`src/rtl/nibble_add_sched.sv`:
```
// -----------------------------------------------------------------------------
// nibble_add_sched
//
// Two-requester adder that reuses one 4-bit ripple-adder stage over NIBBLES
// clock cycles. A round-robin arbiter accepts one add at a time. The winner's
// operands are latched, and the add is carried out one nibble per cycle. The
// result is then published on SUM/COUT/OWNER with a one-cycle DONE pulse.
//
// Timing: GNTx is high in cycle c, BUSY is high in cycles c..c+NIBBLES-1, and
// DONE is high in cycle c+NIBBLES. A new request can be accepted on the DONE
// cycle's edge, giving one add every NIBBLES+1 cycles.
//
// Parameters
//   NIBBLES   number of 4-bit passes (2..8); operand width W = 4*NIBBLES
//
// Optional feature
//   NIBBLE_ADD_SCHED_OVF_EN  when defined, adds the OVF output. OVF is the
//                            signed overflow of the last completed add.
//
// Ports
//   CLK          rising-edge clock
//   RST_N        asynchronous active-low reset
//   REQ0/REQ1    level add requests
//   OPA0/OPA1    addend A per requester (W bits)
//   OPB0/OPB1    addend B per requester (W bits)
//   CIN0/CIN1    carry-in per requester
//   GNT0/GNT1    one-cycle accept pulses
//   BUSY         high while a nibble pass is in progress
//   SUM          result of the last completed add (W bits)
//   COUT         carry-out of bit W-1 of the last completed add
//   OWNER        requester index of the last completed add
//   DONE         one-cycle pulse when SUM/COUT/OWNER update
//   OVF          (optional) signed overflow, held with SUM
// -----------------------------------------------------------------------------
module nibble_add_sched #(
    parameter int NIBBLES = 4
) (
    input  logic                   CLK,
    input  logic                   RST_N,
    input  logic                   REQ0,
    input  logic [4*NIBBLES-1:0]   OPA0,
    input  logic [4*NIBBLES-1:0]   OPB0,
    input  logic                   CIN0,
    input  logic                   REQ1,
    input  logic [4*NIBBLES-1:0]   OPA1,
    input  logic [4*NIBBLES-1:0]   OPB1,
    input  logic                   CIN1,
    output logic                   GNT0,
    output logic                   GNT1,
    output logic                   BUSY,
    output logic [4*NIBBLES-1:0]   SUM,
    output logic                   COUT,
    output logic                   OWNER,
    output logic                   DONE
`ifdef NIBBLE_ADD_SCHED_OVF_EN
    ,
    output logic                   OVF
`endif
);

    localparam int W = 4 * NIBBLES;

    typedef enum logic [1:0] {
        ST_IDLE = 2'd0,
        ST_ADD  = 2'd1,
        ST_FIN  = 2'd2
    } state_t;

    state_t         state_q, state_d;
    logic [2:0]     nidx_q, nidx_d;
    logic           cr_q, cr_d;
    logic [W-1:0]   opa_q, opa_d;
    logic [W-1:0]   opb_q, opb_d;
    logic [W-1:0]   wrk_q, wrk_d;
    logic           cur_q, cur_d;       // requester being served
    logic           rr_last_q, rr_last_d;   // requester granted most recently
    logic           gnt0_q, gnt0_d;
    logic           gnt1_q, gnt1_d;
    logic           done_q, done_d;
    logic [W-1:0]   sum_q, sum_d;
    logic           cout_q, cout_d;
    logic           owner_q, owner_d;

    logic           accept_s;
    logic           win_s;
    logic           last_nib_s;
    logic [3:0]     a_nib_s;
    logic [3:0]     b_nib_s;
    logic [4:0]     stage_s;
    logic [W-1:0]   wrk_upd_s;

    assign accept_s   = (state_q != ST_ADD) && (REQ0 || REQ1);
    assign last_nib_s = (nidx_q == 3'(NIBBLES - 1));

    // Round-robin pick: a lone requester wins; on contention, the one not granted last wins.
    always_comb begin
        if (REQ0 && REQ1) begin
            win_s = ~rr_last_q;
        end else if (REQ1) begin
            win_s = 1'b1;
        end else begin
            win_s = 1'b0;
        end
    end

    // Select the current nibble of the latched operands.
    always_comb begin
        a_nib_s = 4'h0;
        b_nib_s = 4'h0;
        for (int i = 0; i < NIBBLES; i++) begin
            a_nib_s = (nidx_q == 3'(i)) ? opa_q[4*i +: 4] : a_nib_s;
            b_nib_s = (nidx_q == 3'(i)) ? opb_q[4*i +: 4] : b_nib_s;
        end
    end

    // Single 4-bit ripple stage; bit 4 is the stage carry-out.
    assign stage_s = {1'b0, a_nib_s} + {1'b0, b_nib_s} + {4'b0000, cr_q};

    // Working register with the current nibble replaced by the stage sum.
    always_comb begin
        wrk_upd_s = wrk_q;
        for (int i = 0; i < NIBBLES; i++) begin
            wrk_upd_s[4*i +: 4] = (nidx_q == 3'(i)) ? stage_s[3:0] : wrk_q[4*i +: 4];
        end
    end

    // Next-state and registered-output logic.
    always_comb begin
        state_d   = state_q;
        nidx_d    = nidx_q;
        cr_d      = cr_q;
        opa_d     = opa_q;
        opb_d     = opb_q;
        wrk_d     = wrk_q;
        cur_d     = cur_q;
        rr_last_d = rr_last_q;
        gnt0_d    = 1'b0;
        gnt1_d    = 1'b0;
        done_d    = 1'b0;
        sum_d     = sum_q;
        cout_d    = cout_q;
        owner_d   = owner_q;
        case (state_q)
            ST_IDLE, ST_FIN: begin
                if (accept_s) begin
                    opa_d     = win_s ? OPA1 : OPA0;
                    opb_d     = win_s ? OPB1 : OPB0;
                    cr_d      = win_s ? CIN1 : CIN0;
                    nidx_d    = 3'd0;
                    wrk_d     = {W{1'b0}};
                    cur_d     = win_s;
                    rr_last_d = win_s;
                    gnt0_d    = ~win_s;
                    gnt1_d    = win_s;
                    state_d   = ST_ADD;
                end else begin
                    state_d   = ST_IDLE;
                end
            end
            ST_ADD: begin
                nidx_d = nidx_q + 3'd1;
                cr_d   = stage_s[4];
                wrk_d  = wrk_upd_s;
                if (last_nib_s) begin
                    sum_d   = wrk_upd_s;
                    cout_d  = stage_s[4];
                    owner_d = cur_q;
                    done_d  = 1'b1;
                    state_d = ST_FIN;
                end else begin
                    state_d = ST_ADD;
                end
            end
            default: begin
                state_d = ST_IDLE;
            end
        endcase
    end

    // State, datapath and output registers.
    always_ff @(posedge CLK or negedge RST_N) begin
        if (!RST_N) begin
            state_q   <= ST_IDLE;
            nidx_q    <= 3'd0;
            cr_q      <= 1'b0;
            opa_q     <= {W{1'b0}};
            opb_q     <= {W{1'b0}};
            wrk_q     <= {W{1'b0}};
            cur_q     <= 1'b0;
            rr_last_q <= 1'b1;      // "1 was last" so requester 0 is favoured
            gnt0_q    <= 1'b0;
            gnt1_q    <= 1'b0;
            done_q    <= 1'b0;
            sum_q     <= {W{1'b0}};
            cout_q    <= 1'b0;
            owner_q   <= 1'b0;
        end else begin
            state_q   <= state_d;
            nidx_q    <= nidx_d;
            cr_q      <= cr_d;
            opa_q     <= opa_d;
            opb_q     <= opb_d;
            wrk_q     <= wrk_d;
            cur_q     <= cur_d;
            rr_last_q <= rr_last_d;
            gnt0_q    <= gnt0_d;
            gnt1_q    <= gnt1_d;
            done_q    <= done_d;
            sum_q     <= sum_d;
            cout_q    <= cout_d;
            owner_q   <= owner_d;
        end
    end

`ifdef NIBBLE_ADD_SCHED_OVF_EN
    logic ovf_q, ovf_d;
    logic ovf_upd_s;

    // Carry into bit W-1 recovered from the top stage bits, XORed with the carry out.
    assign ovf_upd_s = (a_nib_s[3] ^ b_nib_s[3] ^ stage_s[3]) ^ stage_s[4];

    // Overflow updates only on the completing edge.
    always_comb begin
        if ((state_q == ST_ADD) && last_nib_s) begin
            ovf_d = ovf_upd_s;
        end else begin
            ovf_d = ovf_q;
        end
    end

    // Overflow register.
    always_ff @(posedge CLK or negedge RST_N) begin
        if (!RST_N) begin
            ovf_q <= 1'b0;
        end else begin
            ovf_q <= ovf_d;
        end
    end

    assign OVF = ovf_q;
`endif

    assign GNT0  = gnt0_q;
    assign GNT1  = gnt1_q;
    assign BUSY  = (state_q == ST_ADD);
    assign SUM   = sum_q;
    assign COUT  = cout_q;
    assign OWNER = owner_q;
    assign DONE  = done_q;

endmodule

```
`config.mk`:
```
export PLATFORM = ihp-sg13g2
export DESIGN_NAME = nibble_add_sched
export DESIGN_NICKNAME = d
export VERILOG_FILES = /design/src/rtl/nibble_add_sched.sv
export SDC_FILE = /design/constraint.sdc
export NUM_CORES = 1
export LEC_CHECK = 0
export ABC_CLOCK_PERIOD_IN_PS = 1500
export BUFFER_PORTS_ARGS = -buffer_cell sg13g2_buf_2
export CAP_MARGIN = 25
export CORE_MARGIN = 20
export CORE_UTILIZATION = 45
export DETAILED_ROUTE_END_ITERATION = 10
export PLACE_DENSITY = 0.69
export SYNTH_ARGS = -nofsm -noshare
export SYNTH_HDL_FRONTEND = slang
export SYNTH_SLANG_ARGS = --single-unit
```
`constraint.sdc`:
```
create_clock -name CLK -period 1.5 [get_ports CLK]
set_input_delay 0.075 -clock CLK [delete_from_list [all_inputs] [get_ports CLK]]
set_output_delay 0.075 -clock CLK [all_outputs]
set_load 0.05 [all_outputs]
```
==> impl_results.md, run 1 <==
- CTS root buf: buf_4
- GRT overflow: 0
- Synth area leader: dfrbpq_1
- CP Capture Type: flip-flop
- Total Power: 9.01 mW
- Final period util: a little over nine tenths
- Tightest Pin Transition: around 0.27 ns
- Dpl ws: 0.0819 ns
- Metal4 WL post-DR: 425 µm
- Final setup fails: 0
- Post-route minimum period: 1.42 ns
- Routability cong.: approximately 0.59
- Ant diodes: 0
- R2R setup slack: roughly 0.083 ns
- Top Ports: 92
- Mapped Cells: between 300 and 400
- Final net count: 621
- Prevailing post-synth register cell: dfrbpq_1
- WL per Instance: 26.9 µm
- Initial DRC count: about 190
- Worst skew pair latency: 0.33 ns
- Post-DRT Antenna Nets: 0
- Clk_skew: ~0.0026 ns
- Crit path required time: 1.69 ns
- Max-capacitance violation count: 0
- First-pass iteration count of the detailed router: 4
- H-tree lvl count: 4
- Final Max Tran Viols: 0
- Fin util: 64.2%
- Count leader, synth: dfrbpq_1
- Metal2 WL: roughly 8500 µm
- TritonCTS clock tree: done
- Setup TNS: 0 ns
- Max clock buf depth: 2
- # fillers: 686
- Sequential share of the synthesized area: 54.2%
- DR WL Metal3: 6020 µm
- FF+latch count, synth: 72
- Chip height: between 150 and 200 µm
- Area share of the largest cell type after synthesis: 54.2%
- Total GRT Usage: 7.89%
- Cell Pwr Density: 998 mW/mm²
- Crit path max fanout: 8
- Port Buffer Count: 91
- Initial Utilization: 46.3%
- Worst Path Arrival: 1.61 ns
- Placement Rows: 31
- Pin count of the biggest net entering global routing: 17
- Crit Path Category: flip-flop to flip-flop
- Syn_area_per_cell: 18.7 µm²
- Initial antenna violation count: 0
- Rel. slew slack: 89.3%
- Register Area: ~0.0035 mm²
- Multi-input gate area: 0.00249 mm²
- Peak VDD IR: 27200 µV
- Vias in the first global route: 3383
- Violated checks: fanout limit
- Hold Crit Class: input pin to flip-flop
- DR vias/cell: just under 6
- Status: complete, but fails checks
- Fmax: 706 MHz
- WHS Path Cells: 4
- Share of layout cells above drive strength 1: 22.8%
- Leak: a little under 400 nW
- CP peak stage delay: 0.39 ns
- Max-fanout violation count: 1
- Die Width: roughly 160 µm
- Vias: 3320
- Well-Tap Cells: 0
- Final worst slack: 0.0831 ns
- Final HPWL DP: 10600 µm
- Post-Syn Area: 0.00651 mm²
- Distinct cells, synth: 31
- CTS Buf Count: 17
- Synthesized net count: 418
- Final Hold Viols: 0
- Worst path cell trace: nand2b_1, nand2_1, nor2_2, buf_8, buf_4, buf_8, a22oi_1, dlygate4sd3_1, o21ai_1
- Slowest-stage cell, CP: dlygate4sd3_1
- Ys Warns: 1
- Die area: 0.0257 mm²
- Most frequent CP cell: buf_8
- Synth top area cells: dfrbpq_1 (54%), mux2_1 (6.7%), o21ai_1 (5.9%)
- Synth top cells by count: dfrbpq_1 (72), o21ai_1 (42), inv_1 (37)
- Area delta synth->final: 38.8%
- DRC: 0
- Worst r2r path cells: 9
- Worst-path clk slew: 0.03 ns
- Core ar.: 0.0141 mm²
- CTS Sinks: 72
- Final wirelength: ~15000 µm
- Global-route wire length before repair: 22900 µm
- Worst setup SP type: flip-flop
## critical path, delay by kind of cell, from the launching register on
kind | cells | cell delay [ns]
DFF | 1 | 0.18
and+or+nand+nor | 3 | 0.28
buffers and inverters | 4 | 0.70
AOI/OAI and AO/OA | 2 | 0.11
## layout by cell type, fill, tap and decap left out, types with 2 or more instances in the layout
master         synthesis  routed
buf_2                  4      93
dfrbpq_1              72      71
dlygate4sd3_1          0      65
inv_1                 37      45
o21ai_1               42      42
buf_1                 13      40
a22oi_1               34      34
mux2_1                24      24
buf_8                  2      22
nand3_1               20      20
nand2_1               16      16
nor2_1                14      13
a21o_1                 8       8
nand4_1                8       8
xor2_1                 7       7
or2_1                  5       5
xnor2_1                5       5
and3_1                 5       5
a21oi_1                5       5
nand2b_1               4       4
nand3b_1               4       4
mux4_1                 4       4
buf_4                  2       4
mux2_2                 2       2
nor3_1                 2       2
## power breakdown
group | switching [mW] | internal [mW] | total, mW
Sequential | 0.327 | 3.75 | 4.08
Clock | 0.528 | 0.819 | 1.35
Combinational | 1.87 | 1.71 | 3.58
## metrics by stage
step | hold WS [ns] | instance area, µm² | std cells
floorplan | 0.172 | 6510 | 348
global placement | 0.269 | 7500 | 464
detailed placement | 0.272 | 7500 | 464
CTS | 0.0364 | 8990 | 554
global route | 0.0532 | 9030 | 557
finish | 0.0583 | 9030 | 557
## cells by family (layout without fill, tap and decap cells)
group | after synthesis | in the layout | share of synthesized area, %
compound gates | 91 | 91 | 14.2
simple gates | 83 | 83 | 11.5
flops | 72 | 72 | 54.2
buf+inv | 60 | 269 | 7.67
mux | 30 | 30 | 9.65
xor+xnor | 12 | 12 | 2.68
## state kept, by name, summed over array words and instances (netlist names)
name and cells:
SUM 16, opa_q 16, opb_q 16, wrk_q 12
nidx_q 3, COUT 1, DONE 1, GNT0 1
GNT1 1, OWNER 1, cr_q 1, cur_q 1
rr_last_q 1, state_q 1
## routing by layer
layer	up-vias	global-route usage, %	share of wire [%]
Metal4	0	0.194	2.8
Metal2	1534	21.4	57
Metal3	84	11.3	40
Metal5	-	0	0
Metal1	1702	-	-
## final cells by class
type,count,share of cell area [%]
flip-flops and latches,72,39.1
repair buffers,207,26.4
clock inverters,8,0.482
multi-input cells,216,27.5
inverters,37,2.23
clock buffers,17,4.34
## timing repair
action                                  4_1_cts  5_1_grt
endpoints found under the setup margin        0       31
gates resized for setup                       0        4
hold buffers                                 65        0
setup buffers                                 0        3
hold endpoints to repair                     34        0
## path summary, 6_finish.rpt
| path | startpoint | to |
|---|---|---|
| worst max-delay path | rr_last_q | opb_q[2] |
| worst min-delay path | REQ1 | GNT1 |
| worst max register to register | rr_last_q | opb_q[2] |
| worst min register to register | wrk_q[8] | wrk_q[8] |
| max in group asynchronous | RST_N | GNT0 |
| min in group asynchronous | RST_N | opb_q[8] |
Power figures use the tool's default switching activity.
==> run 2: changes to the inputs <==
==> constraint.sdc (replaced) <==
create_clock -name CLK -period 1.5 [get_ports CLK]
set_input_delay 0.225 -clock CLK [delete_from_list [all_inputs] [get_ports CLK]]
set_output_delay 0.225 -clock CLK [all_outputs]
set_load 0.05 [all_outputs]
==> impl_results.md, run 2 (same netlist as run 1, synthesis figures left out) <==
- Well-Tap Cells: 0 (unchanged)
- Placed Instance Area: 0.00744 mm² (-0.80%)
- Rel. slew slack: 88.5% (-0.78 points)
- Worst path cell trace: buf_8, mux4_1, or2_1, nand3_1, a21oi_1, xor2_1, o21ai_1
- Vias: 2945 (-11%)
- First-pass iteration count of the detailed router: 4 (unchanged)
- Leak: 434 nW (+12%)
- Total GRT Usage: 7.06% (-0.84 points)
- # fillers: 770 (+12%)
- DR vias/cell: 6.03 (+1.2%)
- Violated checks: fanout limit
- P_int: 5.93 mW (-5.7%)
- CTS Sinks: 72 (unchanged)
- Fmax: 741 MHz (+5.0%)
- Max clock buf depth: 2 (unchanged)
- Switch share: 30.6% (+0.35 points)
- Die Width: 160 µm (unchanged)
- Status: complete, but fails checks
- CP peak stage delay: 0.23 ns (-0.16 ns)
- Post-route minimum period: 1.35 ns (-0.0681 ns)
- Core ar.: 0.0141 mm² (unchanged)
- Global-route wire length before repair: 20400 µm (-11%)
- Final period util: 89.9% (-4.5 points)
- Final worst slack: 0.151 ns (+0.0681 ns)
- Dpl ws: 0.0943 ns (+0.0124 ns)
- CP Capture Type: flip-flop
- Peak VDD IR: 12600 µV (-54%)
- Placement Rows: 31 (unchanged)
- Cell Pwr Density: 1080 mW/mm² (+8.7%)
- Worst-path clk slew: 0.03 ns (about the same)
- Final setup fails: 0 (unchanged)
- Port Buffer Count: 91 (unchanged)
- Clk pwr share: 15.6% (+0.7 points)
- Crit Path Category: flip-flop to flip-flop
- TritonCTS clock tree: done
- Sequential power share: 47.6% (+2.3 points)
- Ant diodes: 0 (unchanged)
- H-tree lvl count: 4 (unchanged)
- DRC: 0 (unchanged)
- Max-capacitance violation count: 0 (unchanged)
- WL per Instance: 26.6 µm (-0.81%)
- Worst skew pair latency: 0.34 ns (about the same)
- Final HPWL DP: 10500 µm (-0.57%)
- CTS root buf: buf_4
- Initial antenna violation count: 0 (unchanged)
- Crit path required time: 1.71 ns (+0.02 ns)
- Top Ports: 92 (unchanged)
- Most common cell after layout, fill and taps aside: buf_2
- Max-fanout violation count: 1 (unchanged)
- Post-DRT Antenna Nets: 0 (unchanged)
- Crit path max fanout: 8 (unchanged)
- Chip height: 160 µm (unchanged)
- Area delta synth->final: 21.0%
- Hold Crit Class: input pin to flip-flop
- Share of layout cells above drive strength 1: 25.2% (+2.4 points)
- Post-CTS setup buffer count: 0 (unchanged)
- Slowest-stage cell, CP: dfrbpq_2
- Initial DRC count: 193 (+4.3%)
- Die area: 0.0257 mm² (unchanged)
- Tightest Pin Transition: 0.289 ns (+0.0197 ns)
- Initial Utilization: 46.3% (unchanged)
- Worst Path Arrival: 1.55 ns (-0.06 ns)
- Final Instance Area: 0.00787 mm² (-13%)
- Final Hold Viols: 0 (unchanged)
- Final Max Tran Viols: 0 (unchanged)
- Most frequent cells in the layout: buf_2 (95), dfrbpq_1 (71), inv_1 (45)
- Gate power share: 36.8% (-3.0 points)
- Setup TNS: 0 ns (unchanged)
- Final wirelength: 13000 µm (-13%)
- Clk_skew: 0.00710 ns (+0.00454 ns)
- Routability cong.: 0.591 (+0.73%)
- Vias in the first global route: 3121 (-7.7%)
- Pin count of the biggest net entering global routing: 17 (unchanged)
- GRT overflow: 0 (unchanged)
- Switch Pwr: 2.61 mW (-4.1%)
- Worst setup SP type: flip-flop
- RSZ-0062 raised after global routing: no
- Final net count: 552 (-11%)
- CTS Buf Count: 17 (unchanged)
## run 2: final timing paths
kind                       slack, ns         to  cells after the start       from
setup / recovery                0.15  wrk_q[10]                      7  nidx_q[0]
hold / removal                  0.09   opb_q[5]                      3    OPB0[5]
setup reg to reg                0.15  wrk_q[10]                      7  nidx_q[0]
hold reg to reg                 0.29   wrk_q[4]                      2   wrk_q[4]
max in group asynchronous       0.89   wrk_q[6]                      3      RST_N
min in group asynchronous       0.13   opa_q[7]                      1      RST_N
## run 2: stage by stage
stage | utilization, % | power, mW | hold WS (ns) | instances
after global routing | 56.0 | 9.04 | 0.0650 | 488
final | 56.0 | 8.54 | 0.0857 | 488
after floorplan | - | 6.48 | 0.266 | 348
after detailed placement | 52.9 | 7.25 | 0.281 | 463
after global placement | 52.9 | 7.16 | 0.274 | 463
after CTS | 56.0 | 8.60 | 0.0704 | 488
## run 2: layout make-up
type / count / area, µm² / share of cell area, %
clock inverters: 8 / 43.5 / 0.553
repair buffers: 138 / 1230 / 15.6
multi-input cells: 216 / 2480 / 31.5
flip-flops and latches: 72 / 3530 / 44.8
clock buffers: 17 / 392 / 4.98
inverters: 37 / 201 / 2.56
## run 2: per-layer routing
layer / wire length, µm / global-route usage [%]
Metal3: 5830 / 11.5
Metal5: 0 / 0
Metal4: 310 / 0.0882
Metal2: 6860 / 17.3
## run 2: repair_timing
action                     in CTS  in global routing
hold buffers                    0                  0
setup endpoints to repair       0                  1
gates resized for setup         0                  1
hold endpoints to repair        0                  0
## run 2: power groups by stage
stage	clock [mW]	combinational [mW]	sequential, mW
2_1_floorplan	0	2.17	4.31
3_3_place_gp	0	3.07	4.09
3_5_place_dp	0	3.14	4.10
4_1_cts	1.37	3.16	4.08
5_1_grt	1.44	3.46	4.14
6_report	1.33	3.14	4.07
## run 2: critical path: cells and delay by family (launching register included)
family / cells / cell delay (ns)
AOI/OAI and AO/OA: 2 / 0.23
and+or+nand+nor: 2 / 0.21
buffers and inverters: 1 / 0.11
DFF: 1 / 0.23
xor gates and xnor gates: 1 / 0.22
muxes: 1 / 0.23
==> run 3: changes to the inputs <==
CORE_ASPECT_RATIO = 0.6   (was not set)
GPL_ROUTABILITY_DRIVEN = 0   (was not set)
==> impl_results.md, run 3 (same netlist as run 1, synthesis figures left out) <==
- Final Hold Viols: 0 (unchanged)
- Cell Pwr Density: 1160 mW/mm² (+7.0%)
- Worst r2r path cells: 7 (unchanged)
- Area delta synth->final: 26.4%
- Die area: 0.0260 mm² (+1.2%)
- Crit path max fanout: 8 (unchanged)
- P_int: 6.72 mW (+13%)
- Vias in the first global route: 3220 (+3.2%)
- Total Power: 9.55 mW (+12%)
- RSZ-0062 raised after global routing: no
- R2r endpoint: wrk_q[11]
- Final period util: 93.6% (+3.7 points)
- CP Capture Type: flip-flop
- Slowest-stage cell, CP: dfrbpq_1
- Switch Pwr: 2.83 mW (+8.3%)
- Worst setup SP type: flip-flop
- # fillers: 674 (-12%)
- Switch share: 29.6% (-0.95 points)
- RR Startpoint: nidx_q[0]
- Hold Crit Class: input pin to flip-flop
- Fin util: 61.0% (+5.0 points)
- R2R setup slack: 0.1 ns (-0.06 ns)
- Most common cell after layout, fill and taps aside: buf_2
- CP peak stage delay: 0.23 ns (about the same)
- First-pass iteration count of the detailed router: 4 (unchanged)
- Sequential power share: 42.7% (-4.9 points)
- Port Buffer Count: 91 (unchanged)
- GRT overflow: 0 (unchanged)
- Max-capacitance violation count: 0 (unchanged)
- Max clock buf depth: 2 (unchanged)
- Share of layout cells above drive strength 1: 25.2% (-0.052 points)
- Worst Path Arrival: 1.55 ns (about the same)
- Worst skew pair latency: 0.29 ns (-0.05 ns)
- Grt peak-use layer: Metal2
- Final net count: 553 (+0.18%)
- Fmax: 712 MHz (-4.0%)
- Grt Metal4 use: 0% (-0.088 points)
- Final Instance Area: 0.00822 mm² (+4.4%)
- Metal3 usage: 13.1% (+1.6 points)
- Max-fanout violation count: 1 (unchanged)
- Final wirelength: 13900 µm (+6.6%)
- Status: complete, but fails checks
- Top Ports: 92 (unchanged)
- Post-CTS setup buffer count: 0 (unchanged)
- DR vias/cell: 6.07 (+0.61%)
- CTS root buf: buf_8
- Initial antenna violation count: 0 (unchanged)
- CTS Buf Count: 17 (unchanged)
- Worst-path clk slew: 0.03 ns (about the same)
- Total GRT Usage: 7.35% (+0.29 points)
- Global-route wire length before repair: 21400 µm (+4.8%)
- Rel. slew slack: 89.3% (+0.86 points)
- Core ar.: 0.0135 mm² (-4.1%)
- Initial Utilization: 48.3% (+2.0 points)
- Setup crit end: wrk_q[11]
- Tightest Pin Transition: 0.268 ns (-0.0214 ns)
- TritonCTS clock tree: done
- Post-DRT Antenna Nets: 0 (unchanged)
- Finished Layout Cells: 489 (+0.20%)
- Most frequent cells in the layout: buf_2 (98), dfrbpq_1 (72), inv_1 (45)
- Initial DRC count: 126 (-35%)
- Peak VDD IR: 23300 µV (+85%)
- Placed cell count: 464 (+0.22%)
- Crit path required time: 1.65 ns (-0.06 ns)
- Clk_skew: 0.00528 ns (-0.00182 ns)
- Clk pwr share: 23.8% (+8.2 points)
- Worst path cell trace: buf_2, mux4_1, a21o_2, nand3_1, a21oi_2, or3_1, nand4_1
- WL per Instance: 28.3 µm (+6.4%)
- Crit Path Category: flip-flop to flip-flop
- Metal2 usage: 16.6% (-0.68 points)
- Post-route minimum period: 1.40 ns (+0.0555 ns)
- Chip height: 133 µm (-17%)
- Placement Rows: 23 (-26%)
- Final HPWL DP: 11000 µm (+4.8%)
- Leak: 393 nW (-9.5%)
- CTS Sinks: 72 (unchanged)
- Die Width: 195 µm (+22%)
- Pin count of the biggest net entering global routing: 17 (unchanged)
- Well-Tap Cells: 0 (unchanged)
- DRC: 0 (unchanged)
- H-tree lvl count: 4 (unchanged)
- Vias: 2969 (+0.81%)
- Setup TNS: 0 ns (unchanged)
- Violated checks: fanout limit
- Ant diodes: 0 (unchanged)
- Placed Instance Area: 0.00743 mm² (-0.12%)
- Final Max Tran Viols: 0 (unchanged)
- Gate power share: 33.6% (-3.2 points)
- Final setup fails: 0 (unchanged)
- Critical Path Start: nidx_q[0]
==> run 3: cell types whose count changed in the layout (fill, tap and decap cells not counted), moves of 3 or more <==
cell	change
buf_2	+3
buf_16	+16
buf_4	-4
buf_8	-15
==> run 3: stage by stage <==
step,setup slack [ns],hold WS (ns)
2_1_floorplan,0.226,0.266
3_3_place_gp,0.136,0.273
3_5_place_dp,0.0731,0.283
4_1_cts,0.0386,0.116
5_1_grt,0.00425,0.109
6_report,0.0957,0.126
==> run 3: worst min path at each step <==
stage | endpoint | from | slack (ns) | depth (start not counted)
floorplan | wrk_q[0] | wrk_q[0] | 0.27 | 2
global placement | SUM[12] | SUM[12] | 0.27 | 2
detailed placement | wrk_q[8] | wrk_q[8] | 0.28 | 2
CTS | opb_q[1] | OPB0[1] | 0.12 | 3
global route | opa_q[10] | OPA0[10] | 0.11 | 3
finish | opb_q[1] | OPB0[1] | 0.13 | 3
==> run 3: critical path: cells and delay by family, from the launching register on <==
family          cells  cell delay (ns)
compound gates      2             0.32
simple gates        3             0.38
flops               1             0.23
mux                 1             0.15
buf+inv             1             0.17
==> run 3: metal layers <==
metal,wire length [µm],vias up
Metal3,6830,33
Metal2,6930,1380
Metal4,95,0
Metal5,0,-
Metal1,-,1556
==> run 3: power by group through the flow <==
stage	sequential (mW)	clock, mW	combinational, mW
floorplan	4.31	0	2.17
global placement	4.10	0	3.08
detailed placement	4.09	0	3.18
CTS	4.08	2.30	3.21
global route	4.14	2.37	3.52
finish	4.07	2.27	3.21
==> run 3: area by class of cell <==
class | count | area [µm²] | area share, %
sequential | 72 | 3530 | 42.9
multi-input combinational | 216 | 2480 | 30.2
clock inverter | 8 | 43.5 | 0.529
clock buffer | 17 | 749 | 9.11
timing repair buffer | 139 | 1220 | 14.8
inverter | 37 | 201 | 2.45
==> run 3: repair_timing <==
| action | in CTS | in global routing |
|---|---|---|
| hold buffers | 0 | 0 |
| endpoints found under the setup margin | 0 | 2 |
| resized for setup | 0 | 1 |
